===== config.mk =====
export PLATFORM = ihp-sg13g2
export DESIGN_NAME = uart_rx_framer
export DESIGN_NICKNAME = d
export VERILOG_FILES = /design/src/rtl/uart_rx_framer.sv
export SDC_FILE = /design/constraint.sdc
export NUM_CORES = 1
export LEC_CHECK = 0
export BUFFER_PORTS_ARGS = -buffer_cell sg13g2_buf_2
export CORE_MARGIN = 24
export CORE_UTILIZATION = 50
export DETAILED_ROUTE_END_ITERATION = 6
export GPL_TIMING_DRIVEN = 0
export PLACE_DENSITY = 0.7
export SETUP_SLACK_MARGIN = 0.1
export SYNTH_ARGS = -nofsm -noshare
export SYNTH_HDL_FRONTEND = slang
export SYNTH_SLANG_ARGS = --single-unit

===== constraint.sdc =====
create_clock -name clk -period 2.3 [get_ports clk]
set_clock_uncertainty 0.15 [all_clocks]
set_input_delay 0.345 -clock clk [delete_from_list [all_inputs] [get_ports clk]]
set_output_delay 0.345 -clock clk [all_outputs]
set_load 0.005 [all_outputs]

===== src/rtl/uart_rx_framer.sv =====
// UART receive framer: synchronizes the serial line, oversamples each bit at
// 16 ticks per bit with a 3-sample majority vote, and delivers one frame
// (start, DATA_BITS data LSB-first, optional parity, stop) per Rx_VALID pulse.
module uart_rx_framer #(
  parameter int DATA_BITS  = 8,
  parameter int PARITY_EN  = 1,
  parameter int PARITY_ODD = 0
) (
  input  logic       clk,
  input  logic       reset,
  input  logic       Rx_EN,
  input  logic       RxD,
  input  logic       sample_ENABLE,
  output logic [7:0] Rx_DATA,
  output logic       Rx_VALID,
  output logic       Rx_FERROR,
  output logic       Rx_PERROR
);

  localparam logic       HAS_PAR  = (PARITY_EN != 0);
  localparam logic       ODD      = (PARITY_ODD != 0);
  localparam logic [2:0] LAST_BIT = 3'(DATA_BITS - 1);

  typedef enum logic [2:0] {IDLE, START, DATA, PARITY, STOP} state_t;

  state_t                 state, state_next;
  logic [3:0]             idx, idx_next;
  logic                   rxd_p0, rxd_p1;
  logic                   s7, s8;
  logic                   maj;
  logic [DATA_BITS-1:0]   shreg;
  logic [2:0]             cnt;
  logic                   par_err;

  // Majority of the samples taken at indices 7, 8 and the current (index 9) one.
  assign maj = (s7 & s8) | (s7 & rxd_p1) | (s8 & rxd_p1);

  // Two-flop synchronizer for the asynchronous serial line (idles high).
  always_ff @(posedge clk) begin
    if (reset) begin
      rxd_p0 <= 1'b1;
      rxd_p1 <= 1'b1;
    end else begin
      rxd_p0 <= RxD;
      rxd_p1 <= rxd_p0;
    end
  end

  // Frame state and sample index register.
  always_ff @(posedge clk) begin
    if (reset) begin
      state <= IDLE;
      idx   <= 4'd0;
    end else begin
      state <= state_next;
      idx   <= idx_next;
    end
  end

  // Next state and next sample index; the tick that sees the start edge is index 0.
  always_comb begin
    state_next = state;
    idx_next   = idx;
    if (!Rx_EN) begin
      state_next = IDLE;
      idx_next   = 4'd0;
    end else if (sample_ENABLE) begin
      idx_next = idx + 4'd1;
      case (state)
        IDLE: begin
          idx_next = 4'd0;
          if (!rxd_p1) begin
            state_next = START;
            idx_next   = 4'd1;
          end
        end
        START: begin
          if (idx == 4'd9 && maj) begin
            state_next = IDLE;
            idx_next   = 4'd0;
          end else if (idx == 4'd15) begin
            state_next = DATA;
          end
        end
        DATA: begin
          if (idx == 4'd15 && cnt == LAST_BIT)
            state_next = HAS_PAR ? PARITY : STOP;
        end
        PARITY: begin
          if (idx == 4'd15)
            state_next = STOP;
        end
        STOP: begin
          if (idx == 4'd9) begin
            state_next = IDLE;
            idx_next   = 4'd0;
          end
        end
        default: begin
          state_next = IDLE;
          idx_next   = 4'd0;
        end
      endcase
    end
  end

  // Sampling, data shift, parity check and registered frame results.
  always_ff @(posedge clk) begin
    if (reset) begin
      s7        <= 1'b1;
      s8        <= 1'b1;
      shreg     <= '0;
      cnt       <= 3'd0;
      par_err   <= 1'b0;
      Rx_DATA   <= 8'd0;
      Rx_VALID  <= 1'b0;
      Rx_FERROR <= 1'b0;
      Rx_PERROR <= 1'b0;
    end else begin
      Rx_VALID <= 1'b0;
      if (!Rx_EN) begin
        cnt <= 3'd0;
      end else if (sample_ENABLE) begin
        if (idx == 4'd7) s7 <= rxd_p1;
        if (idx == 4'd8) s8 <= rxd_p1;
        case (state)
          DATA: begin
            if (idx == 4'd9)
              shreg <= {maj, shreg[DATA_BITS-1:1]};
            if (idx == 4'd15)
              cnt <= (cnt == LAST_BIT) ? 3'd0 : cnt + 3'd1;
          end
          PARITY: begin
            if (idx == 4'd9)
              par_err <= maj ^ (^shreg) ^ ODD;
          end
          STOP: begin
            if (idx == 4'd9) begin
              Rx_DATA   <= 8'(shreg);
              Rx_FERROR <= ~maj;
              Rx_PERROR <= HAS_PAR & par_err;
              Rx_VALID  <= 1'b1;
            end
          end
          default: ;
        endcase
      end
    end
  end

endmodule


# After elaboration in Yosys (flattened, before gate mapping)
# Index checks and enable logic that the tools add are counted.
[word_totals]
regBits = 34
in_bits = 5
output_inout_bits = 11
elab_cells = 66
[classes]
add_sub_neg = 2
eq_ne = 14
n_mux = 13
bitwise_logic = 10
n_reduce_logical = 14
[ops]
columns = ["operator", "count"]
rows = [
  ["$mux W3", 7],
  ["$pmux W4 S4", 1],
  ["$pmux W3 S5", 1],
  ["$eq A4 B4 Y1 const B", 3],
  ["$reduce_and A4 Y1", 3],
  ["$reduce_and A3 Y1", 3],
  ["$mux W4", 2],
  ["$ne A2 B2 Y1 const B", 4],
  ["$reduce_xor A8 Y1", 1],
  ["$eq A3 B2 Y1 const B", 2],
  ["$eq A3 B3 Y1 const B", 2],
  ["$reduce_and A6 Y1", 1],
  ["$add A4 B1 Y4 const B", 1],
  ["$eq A4 B3 Y1 const B", 1],
  ["$not A1 Y1", 4],
  ["$reduce_or A2 Y1", 2],
  ["$reduce_or A4 Y1", 1],
  ["$add A3 B1 Y3 const B", 1],
  ["$and A1 B1 Y1", 3],
  ["$eq A3 B1 Y1 const B", 1],
  ["$logic_not A3 Y1", 1],
  ["$ne A3 B3 Y1 const B", 1],
  ["$logic_and A1 B1 Y1", 2],
  ["$mux W1", 2],
  ["2 further kinds", 3],
]

# Logic depth before layout (Yosys ltp)
# Gate-level depths: netlist of run 1.
[depth]
ltp_word = 6
depth_mapped = 7
depth_no_buf = 5

# Worst setup path after synthesis of run 1
# OpenSTA, ideal clock, no wires.
[synth_timing]
kind = "input to register"
startpoint = "input sample_ENABLE"
endpoint = "register shreg[1]"
setup_ns = 0.122
arrival_ns = 1.320
required_ns = 2.028
slack_ns = 0.708
cell_stages = 6
path_buffers = 1
cell_sequence = "buf_8 > nor2b_2 > nand4_1 > nor3_2 > mux2_1 > nor2b_1"
[synth_via]
elab_chain_len = 1
[synth_rtl]
columns = ["item", "line_no", "text"]
rows = [
  ["start: declaration", "13", "input logic sample_ENABLE,"],
  ["$reduce_and A4 Y1 (no source line)", "-", ""],
  ["end signal: assignment", "129", "shreg <= {maj, shreg[DATA_BITS-1:1]};"],
  ["end: declaration", "31", "logic [DATA_BITS-1:0] shreg;"],
]
# No other way between the ends.
# A chain may end at the register's enable or synchronous reset.

# Worst setup path after layout of run 1
[layout_timing]
startpoint = "input sample_ENABLE"
endpoint = "register shreg[5]"
# The elaborated chain is that of the path after synthesis.

==> run summary, run 1 <==
The number of gates resized after CTS came out at 0. The detailed placement HPWL is approximately 4200 µm. Compared with the post-synthesis result, the final layout area differs by 17.6%.

The row count came out at 20. The worst setup path is captured at a register. After detailed routing, the wire length on Metal2 is roughly 2600 µm. The layout net count came out at 270. The final worst-path cycle share came out at 0.774. The share of the synthesized area in the top cell type is 0.501. At the pin with the least slew margin, the transition time is around 390 ps. The total grt overflow came out at 0. The worst setup path is launched from an input port.

The total of warnings raised by yosys is 1. The library cell with the largest summed area after synthesis is sg13g2_dfrbpq_1. The clock-pin transition on the worst setup and hold timing paths came out at 40 ps. The maximum buffer depth of the clock tree is 2. The kind of critical path is in2reg. The worst max-slew margin expressed relative to the limit came out at 0.845. The clock latency on the worst-skew pair came out at ~220 ps. Power spread over the standard cell area amounts to between 200 and 300 mW/mm². Post-CTS timing repair inserted 0 buffers for setup.

The number of hold-slack violations in the final timing report was 0. The slack of the critical path came out at roughly 520 ps. The area enclosed by the die boundary is roughly 0.017 mm². The initial antenna violation count came out at 0. The worst setup slack before clock tree synthesis is roughly 330 ps. The flow ran to the end, and the final reports show no timing, DRC or antenna violations.

The total I/O pin count is 16. Summed over all nets, wire length on Metal4 after detailed routing comes to roughly 180 µm. In this run the number of H-tree levels came out at 3. Setup violations remaining at the end of the flow were counted as 0. The startpoint identified for the worst register-to-register timing path is idx[0]. The CTS tree is done. The final max-slew violation count is 0.

The post-synthesis cell area came out at around 0.0033 mm². The total detailed-routing wirelength came out at about 5400 µm. The static power due to leakage came out at between 0.15 and 0.2 µW. The worst-case hold path end point is rxd_p0. For this run, design rule violations remaining after detail routing come to 0.

The most common cell in the synthesized netlist is sg13g2_dfrbpq_1. The first-pass iteration count of the detailed router came out at 4. The hold-fix buffer count after cts is 0. Setup repair after global routing left no endpoint under its margin. At the worst endpoint, the required time is around 2300 ps. The final routed wire length divided by cell count is ~20 µm. The final antenna diode count is 0. The detailed-route via count is ~1,400. The total CTS buffers is 9.

The synthesized flop and latch total is 34. The commonest cells after synthesis are 34 x sg13g2_dfrbpq_1, 26 x sg13g2_nand2_1, 16 x sg13g2_nor2_1, 14 x sg13g2_a21oi_1. The die span in x came out at roughly 130 µm. The critical-path maximum fanout is 8. At the worst endpoint, the arrival time is 1730 ps. The via count of the first global-routing pass came to 1,495.

The number of max-capacitance violations reported is 0. The first global-routing pass estimated 8910 µm of wire. The initial standard-cell utilization of the core came out at 0.543.

Total power for the finished layout comes to about 1100 µW. In the detailed route, the total length drawn on Metal3 is ~2500 µm. The number of well-tap cells placed came out at 0. IR analysis of the VDD net gives a maximum drop of between 2000 and 3000 µV. The core region area is 0.00613 mm². Routability-driven placement finished with a final weighted congestion of roughly 0.46. The detailed router used layers up to and including Metal5.

The max-fanout violation count was 0. The count of nets left with antenna violations after detail routing is 0. The worst-case reg-to-reg path depth is 6.

The die extent in y is about 130 µm. In this run the clock root is driven by a sg13g2_buf_4. The share of synthesized area occupied by flip-flops and latches is 0.501.

The core occupancy in the finished layout is 0.638. The achievable clock frequency is roughly 0.56 GHz. The start point of the worst min-delay path is RxD. Among all flip-flop cells after synthesis, the most frequent one is sg13g2_dfrbpq_1. The number of instances in the synthesized netlist is 199. The endpoint of the most critical register-to-register path is shreg[5].

The number of violations reported at the end of detailed-routing iteration 0 is approximately 130. The depth of the worst hold-timing path is 2. The layout cell share with drive strength beyond 1 came out at 0.100. The count of clock tree sinks came out at 34. The netlist uses 28 different library cells. The tightest min-delay check is of the in2reg type. In the global route stage, overall resource usage came out at 0.0490.

The count of input and output buffers is 13. The minimum clock period came out at roughly 1800 ps. The total negative slack for setup checks came out at 0 ps. The via-per-instance ratio is 5.32. Ranked by total cell area, the synthesized netlist is headed by sg13g2_dfrbpq_1 50%, sg13g2_mux2_1 6.5%, sg13g2_nand2_1 5.7%.

The largest net degree at the start of global routing came out at 9. The final worst hold slack is ~140 ps. The register-to-register setup slack is ~620 ps. The mean post-synth cell area is around 17 µm².
[report_power, final]
group | internal, µW | switching [µW]
registers | 792 | 1.27
clock network | 151 | 139
logic | 9.47 | 21.2
total | 953 | 162
[layout by cell type, fill, tap and decap left out, types with 12 or more instances in the layout]
cell type	instances
sg13g2_inv_1	12
sg13g2_nor2_1	16
sg13g2_buf_1	16
sg13g2_a21oi_1	14
sg13g2_nor2b_1	12
sg13g2_mux2_1	12
sg13g2_dfrbpq_1	34
sg13g2_buf_2	13
sg13g2_nand2_1	26
sg13g2_tiehi	34
[state kept, by name, indices dropped and copies added, names as in the netlist, 3 cells and up]
name / cells
Rx_DATA: 8
shreg: 8
idx: 4
cnt: 3
state: 3
[final cells by class]
class,count,area [µm²]
Inverter,6,32.7
Buffer,9,88.9
Fill cell,322,2220
Clock inverter,6,32.7
Timing Repair Buffer,22,183
Multi-Input combinational cell,149,1530
Tie cell,34,247
Clock buffer,9,131
Sequential cell,34,1670
[per-layer routing]
| layer | up-vias | global-route usage |
|---|---|---|
| Metal4 | 3 | 0 |
| Metal5 | - | 0 |
| Metal3 | 20 | 0.0852 |
| Metal2 | 608 | 0.114 |
| Metal1 | 801 | - |
[kinds of logic (layout without fill, tap and decap cells)]
kind of cell              Yosys count  after routing  synth area share
buffers and inverters              15             52            0.0365
AOI/OAI and AO/OA                  26             26            0.0802
muxes                              12             12            0.0654
DFF                                34             34             0.501
other                               1             34           0.00218
xor gates and xnor gates           12             12            0.0523
and+or+nand+nor                    99             99             0.263
[through the flow]
stage / instances / cell area (µm²)
CTS: 269 / 3910
floorplan: 232 / 3570
global route: 269 / 3910
finish: 269 / 3910
detailed placement: 254 / 3750
global placement: 245 / 3690
[worst max-delay path, stage by stage]
cell	delay, ps
sg13g2_buf_8	50
sg13g2_buf_1	150
sg13g2_nor2b_2	190
sg13g2_nand4_1	270
sg13g2_nor3_2	400
sg13g2_mux2_1	240
sg13g2_nor2b_1	70
[how the worst max path moves through the flow]
stage,end,from,depth (start not counted)
finish,shreg[5],sample_ENABLE,7
global placement,shreg[5],sample_ENABLE,6
global route,shreg[5],sample_ENABLE,7
detailed placement,shreg[5],sample_ENABLE,7
floorplan,shreg[1],sample_ENABLE,6
CTS,shreg[5],sample_ENABLE,7
Power figures use the tool's default switching activity.
==> run 2, diff against run 1 <==
--- a/config.mk
+++ b/config.mk
@@ -5,12 +5,13 @@
 export SDC_FILE = /design/constraint.sdc
 export NUM_CORES = 1
 export LEC_CHECK = 0
+export ABC_AREA = 1
 export BUFFER_PORTS_ARGS = -buffer_cell sg13g2_buf_2
 export CORE_MARGIN = 24
 export CORE_UTILIZATION = 50
 export DETAILED_ROUTE_END_ITERATION = 6
 export GPL_TIMING_DRIVEN = 0
-export PLACE_DENSITY = 0.7
+export PLACE_DENSITY = 0.71
 export SETUP_SLACK_MARGIN = 0.1
 export SYNTH_ARGS = -nofsm -noshare
 export SYNTH_HDL_FRONTEND = slang
==> constraint.sdc (replaced) <==
create_clock -name clk -period 1.8 [get_ports clk]
set_clock_uncertainty 0.15 [all_clocks]
set_input_delay 0.27 -clock clk [delete_from_list [all_inputs] [get_ports clk]]
set_output_delay 0.27 -clock clk [all_outputs]
set_load 0.005 [all_outputs]
==> run summary, run 2 <==
The flow ran to the end, and the final reports show no timing, DRC or antenna violations. The share of the Yosys chip area taken by registers is 0.523. The global-route usage over all layers is 0.0444. The minimum clock period came out at ~1400 ps. The worst setup slack before clock tree synthesis is ~280 ps. The area taken by flip-flops and latches came out at around 0.0017 mm².

The launch instance of the worst register-to-register path is idx[0]. The hold-fix buffer count after cts came out at 0. The detailed-route via count is roughly 1,400. The total detailed-routing wirelength came out at 4750 µm.

In the layout the commonest cells are 34 x sg13g2_dfrbpq_1, 34 x sg13g2_tiehi, 31 x sg13g2_inv_1. For this design, the slowest cell found on the critical path is sg13g2_dfrbpq_1. The root buffer cell chosen for the clock tree is sg13g2_buf_4. The H-tree was split into 3 levels. Once routing completed, OpenROAD measured the worst setup slack at 356 ps. The actual slew at the worst max-slew pin is 198 ps. The count of filler cells inserted in the layout is approximately 320. The initial standard-cell utilization of the core is 0.529. The largest incremental delay on the critical path came out at approximately 260 ps. The worst register-to-register path ends at Rx_DATA[6]. The total I/O pin count came out at 16. Tracing the worst setup path back leads to its startpoint at idx[0]. The depth of the worst hold-timing path is 2. In this run the tightest slew margin relative to its limit is 0.921.

The number of setup buffers added after CTS is 0. Relative to the synthesized area, the layout overhead comes to 17.8%. The kind of critical path is reg2reg. The total grt overflow came out at 0. The total routed wire length on the Metal2 layer is ~2500 µm. The number of well-tap cells placed is 0. The worst register-to-register path has a setup slack of ~360 ps. After legalization and detailed placement, the total HPWL measured approximately 3600 µm. The critical path arrival is ~1400 ps. The dominant synthesized flop cell is sg13g2_dfrbpq_1. The max-fanout violation count is 0. The critical path goes through nand2_2, nor2_2, nand2_2, inv_2, nand2_2, inv_4, buf_8, buf_1, o21ai_1, a21oi_1.

The areal power density over the cells came out at 386 mW/mm². TritonCTS built the clock tree. The via-per-instance ratio is between 5 and 6. Signal routing reaches up to Metal4.

The via count of the first global-routing pass is 1,403. The largest delay contributor family on the critical path is buffers and inverters. The final worst-path cycle share came out at 0.802. The total negative slack for setup checks is 0 ps.

By instance count, the leading cell after synthesis is sg13g2_dfrbpq_1. The total of endpoints with negative setup slack in the final report is 0. In the post-synthesis netlist, the biggest area contributors are sg13g2_dfrbpq_1 52%, sg13g2_a21oi_1 8.3%, sg13g2_o21ai_1 7.4%. Gates resized during post-CTS repair numbered 0.

The count of buffering cells on the critical path with inverters included came out at 4. The data required time at the worst endpoint came out at about 1700 ps. The number of max-capacitance violations reported is 0. After detailed routing, the Metal3 layer carries around 2200 µm of wire. After synthesis, the mean cell area works out to roughly 16 µm².

The global-route wire length before repair is 7820 µm. In the synthesized netlist, the cells that appear most often are 34 x sg13g2_dfrbpq_1, 29 x sg13g2_a21oi_1, 26 x sg13g2_o21ai_1, 25 x sg13g2_inv_1, 22 x sg13g2_nand2_1. The worst-case hold path end point is Rx_VALID. The count of input and output buffers came out at 15. The layout net count is ~270. Setup repair after global routing left no endpoint under its margin. The maximum buffer depth of the clock tree came out at 2. The number of distinct library cells after synthesis came out at 25. The total of warnings raised by yosys came out at 1. The largest net degree at the start of global routing is 9. The number of hold-slack violations in the final timing report came out at 0.

The core occupancy in the finished layout came out at 0.623. The area of the multi-input gates came out at about 0.0013 mm². The routability congestion estimate came out at between 0.4 and 0.5. STA classifies the critical path startpoint as a register. The area enclosed by the die boundary came out at ~0.016 mm². After detailed routing, the average wire length per cell comes to around 18 µm.

The clock latency on the worst-skew pair came out at 230 ps. The clock-pin transition on the worst setup and hold timing paths is approximately 40 ps. In this run the core area contains 20 standard-cell rows.

In the final layout, the registers with the most flip-flops are Rx_DATA (8), shreg (8), idx (4). The synthesized flop and latch total came out at 34. The core region area came out at between 0.006 and 0.007 mm².

The final antenna diode count came out at 0. The number of instances in the synthesized netlist is slightly above 200. The library cell with the largest summed area after synthesis is sg13g2_dfrbpq_1. The share of the synthesized area in the top cell type is 0.523.

The worst setup path is captured at a register. The layout cell share with drive strength beyond 1 came out at 0.178. In this run the worst path has a maximum fanout of 8. The die extent in y came out at about 130 µm. The count of clock tree sinks is 34. The final max-slew violation count came out at 0. Among the stages of the critical path, the cell type that occurs most often is sg13g2_nand2_2.

The worst-case reg-to-reg path depth came out at 10. The total CTS buffers is 9. The achievable clock frequency came out at 0.693 GHz. Across the VDD grid, the largest voltage drop is 4890 µV.

In this run the horizontal extent of the chip is 128 µm. The initial antenna violation count came out at 0. The first-pass iteration count of the detailed router is 4. The static power due to leakage came out at 0.157 µW.

Detailed routing placed a total of around 49 µm of wire on Metal4. The DRC violations left came out at 0. The start point of the worst min-delay path is reset. The count of nets left with antenna violations after detail routing is 0. The post-synthesis cell area is between 0.003 and 0.004 mm². The min-delay analysis places its worst path in the category in2reg. The number of violations reported at the end of detailed-routing iteration 0 came out at between 60 and 70.
run 2: metal layers:
metal	track usage	vias to the layer above
Metal1	-	787
Metal2	0.103	571
Metal3	0.0772	14
Metal4	0	0
Metal5	0	-
run 2: cell families after synthesis:
kind of cell,after synthesis,synth area share
AND/OR/NAND/NOR,70,0.196
AO/OA/AOI/OAI,57,0.165
flip-flops,34,0.523
buffers and inverters,34,0.0814
XOR/XNOR,7,0.0319
other,1,0.00228
run 2: power breakdown:
part | switching, µW | internal, µW
clock | 190 | 193
combinational | 32.7 | 16.7
sequential | 3.01 | 1020
total | 225 | 1220
run 2: metrics by stage:
stage | power, µW | hold WS (ps) | instances | cell area (µm²)
2_1_floorplan | 1070 | 103 | 236 | 3430
3_3_place_gp | 1080 | 114 | 251 | 3560
3_5_place_dp | 1080 | 115 | 255 | 3590
4_1_cts | 1460 | 28.0 | 270 | 3750
5_1_grt | 1500 | 14.8 | 270 | 3750
6_report | 1450 | 37.5 | 270 | 3750
run 2: layout make-up:
type | count | share of cell area
Buffer | 4 | 0.0203
Clock buffer | 9 | 0.0348
Clock inverter | 6 | 0.00870
Inverter | 30 | 0.0488
Multi-Input combinational cell | 134 | 0.334
Sequential cell | 34 | 0.444
Tie cell | 34 | 0.0657
Timing Repair Buffer | 19 | 0.0440
run 2: worst register-to-register path: stages, from the launching register on:
cell,delay (ps)
sg13g2_dfrbpq_1,260
sg13g2_nand2_2,80
sg13g2_nor2_2,80
sg13g2_nand2_2,90
sg13g2_inv_2,40
sg13g2_nand2_2,110
sg13g2_inv_4,90
sg13g2_buf_8,90
sg13g2_buf_1,160
sg13g2_o21ai_1,90
sg13g2_a21oi_1,80
run 2: worst max path at each step:
| stage | end | slack, ps | cells past startpoint |
|---|---|---|---|
| 6_report | Rx_DATA[6] | 360 | 10 |
| 5_1_grt | Rx_DATA[5] | 210 | 10 |
| 4_1_cts | Rx_DATA[5] | 350 | 10 |
| 3_5_place_dp | Rx_DATA[5] | 280 | 11 |
| 3_3_place_gp | idx[1] | 470 | 7 |
| 2_1_floorplan | Rx_DATA[5] | 720 | 9 |
==> run 3, diff against run 2 <==
--- a/config.mk
+++ b/config.mk
@@ -5,13 +5,13 @@
 export SDC_FILE = /design/constraint.sdc
 export NUM_CORES = 1
 export LEC_CHECK = 0
-export ABC_AREA = 1
+export ABC_AREA = 0
 export BUFFER_PORTS_ARGS = -buffer_cell sg13g2_buf_2
 export CORE_MARGIN = 24
 export CORE_UTILIZATION = 50
 export DETAILED_ROUTE_END_ITERATION = 6
 export GPL_TIMING_DRIVEN = 0
-export PLACE_DENSITY = 0.71
+export PLACE_DENSITY = 0.7
 export SETUP_SLACK_MARGIN = 0.1
 export SYNTH_ARGS = -nofsm -noshare
 export SYNTH_HDL_FRONTEND = slang
==> constraint.sdc (replaced) <==
create_clock -name clk -period 1.37 [get_ports clk]
set_clock_uncertainty 0.15 [all_clocks]
set_input_delay 0.2055 -clock clk [delete_from_list [all_inputs] [get_ports clk]]
set_output_delay 0.2055 -clock clk [all_outputs]
set_load 0.005 [all_outputs]
==> run summary, run 3 (synthesis gave the netlist of run 1 again) <==
The data required time at the worst endpoint came out at 1330 ps. The global-route wire length before repair is between 9000 and 10,000 µm. The count of nets left with antenna violations after detail routing is 0.

The via-per-instance ratio came out at 5.33. The run finished with clean final reports. The final max-slew violation count is 0. The worst setup path is of the reg2reg kind. The initial antenna violation count came out at 0. The critical-path maximum fanout came out at 4.

The cell sitting at the root of the clock tree is a sg13g2_buf_4. The number of hold-slack violations in the final timing report is 0. The detailed placement HPWL came out at a little over 4000 µm. The detailed-route via count came out at 1,520. The clock latency on the worst-skew pair is 230 ps. In this run the standard cell core region covers a little over 0.006 mm². The count of input and output buffers is 13.

The floorplan step defined a die boundary enclosing about 0.017 mm². The via count of the first global-routing pass is ~1,500. The clock-pin transition on the worst setup and hold timing paths is around 40 ps. The floorplan step set the die width to around 130 µm. The CTS tree is done. The layout cell share with drive strength beyond 1 came out at 0.172. The max-fanout violation count is 0. The critical path launch point type is a register. The worst max-slew margin expressed relative to the limit is 0.924. The library cell used most frequently in the layout, excluding fill and tap cells, is sg13g2_tiehi. In this run, CTS created clock tree buffers numbering 9. In this run the worst hold path is classified as in2reg. The row count came out at 20.

The maximum resistive drop on vdd is approximately 4300 µV. The final worst hold slack came out at between 40 and 50 ps. 0 antenna diodes ended up in the layout. The analysis attributes to cell leakage a power of 0.141 µW.

For this run, design rule violations remaining after detail routing come to 0. Max-cap violations in this run came to 0. The final routed wire length divided by cell count came out at around 20 µm. The areal power density over the cells is around 450 mW/mm². The total detailed-routing wirelength came out at 5610 µm.

The achievable clock frequency came out at around 0.8 GHz. The cell area after placement is 0.00377 mm². The number of violations reported at the end of detailed-routing iteration 0 is just over 100. The layout net count came out at 286. The summed area of non-filler cells in the final layout is between 0.004 and 0.005 mm². At the pin with the least slew margin, the transition time is 191 ps. The critical path arrival is approximately 1200 ps. The largest registers in the layout are Rx_DATA (8), shreg (8), idx (4). The congestion estimate from routability-driven global placement came to between 0.4 and 0.5. The count of clock tree sinks came out at 34.

The total number of H-tree levels is 3. The total I/O pin count came out at 16. The first-pass iteration count of the detailed router is 4. The smallest clock period supported by the final layout is computed as 1280 ps.

The initial utilization of the core area, before any placement, comes to 0.543. The endpoint class of the critical path is a register. Setup repair after global routing could not meet its margin everywhere. The largest net degree at the start of global routing is 9. Relative to the synthesized area, the layout overhead comes to 26.7%. The clock passes through at most 2 buffers.

The global-route usage over all layers is 0.0497. The number of well-tap cells placed came out at 0. The total of endpoints with negative setup slack in the final report came out at 0. The total grt overflow is 0.

The top cell types in the final layout, fill and taps aside, are 34 x sg13g2_tiehi, 31 x sg13g2_dfrbpq_1, 26 x sg13g2_nand2_1. In this run the vertical extent of the chip is ~130 µm. Of the available clock period, the critical path in the final layout requires 0.932.
## run 3: area by class of cell
type / instances / area [µm²]
fill: 313 / 1920
sequential: 34 / 1670
multi-input combinational: 149 / 1570
timing repair buffer: 38 / 410
tie: 34 / 247
clock buffer: 9 / 131
buffer: 9 / 123
clock inverter: 6 / 32.7
inverter: 6 / 32.7
## run 3: worst paths after layout
| kind | cells after the start | end | startpoint | slack (ps) |
|---|---|---|---|---|
| setup / recovery | 6 | idx[3] | idx[3] | 90 |
| hold reg to reg | 1 | rxd_p1 | rxd_p0 | 130 |
| hold / removal | 4 | idx[2] | sample_ENABLE | 50 |
| setup reg to reg | 6 | idx[3] | idx[3] | 90 |
## run 3: through the flow
stage,worst slack [ps],power (µW),TNS (ps),util,std cells
2_1_floorplan,-50.0,1380,-400,-,232
3_3_place_gp,-251,1400,-2120,0.604,245
3_5_place_dp,-435,1400,-5590,0.615,254
4_1_cts,97.3,1900,0,0.674,280
5_1_grt,24.9,1950,0,0.688,285
6_report,93.7,1890,0,0.688,285
## run 3: worst max-delay path, stage by stage, from the launching register on
cell             delay (ps)
sg13g2_dfrbpq_2         200
sg13g2_nor2b_2          140
sg13g2_buf_2            100
sg13g2_nand3_1          130
sg13g2_o21ai_1          190
sg13g2_a221oi_1         130
sg13g2_a21o_1           130
## run 3: power by group
part	internal [µW]	switching [µW]
combinational	24.0	37.0
clock	253	244
sequential	1330	1.88
total	1610	283
## run 3: per-layer routing
| layer | vias to the layer above | routed length (µm) | track usage |
|---|---|---|---|
| Metal2 | 656 | 3000 | 0.130 |
| Metal5 | - | 0 | 0 |
| Metal3 | 24 | 2490 | 0.0756 |
| Metal1 | 840 | - | - |
| Metal4 | 0 | 123 | 0 |
## run 3: repair_timing
| item | in CTS | in global routing |
|---|---|---|
| pin swaps | 9 | 11 |
| hold endpoints to repair | 1 | 0 |
| hold buffers | 1 | 0 |
| setup buffers | 10 | 5 |
| gates resized for setup | 14 | 14 |
| setup endpoints to repair | 24 | 25 |
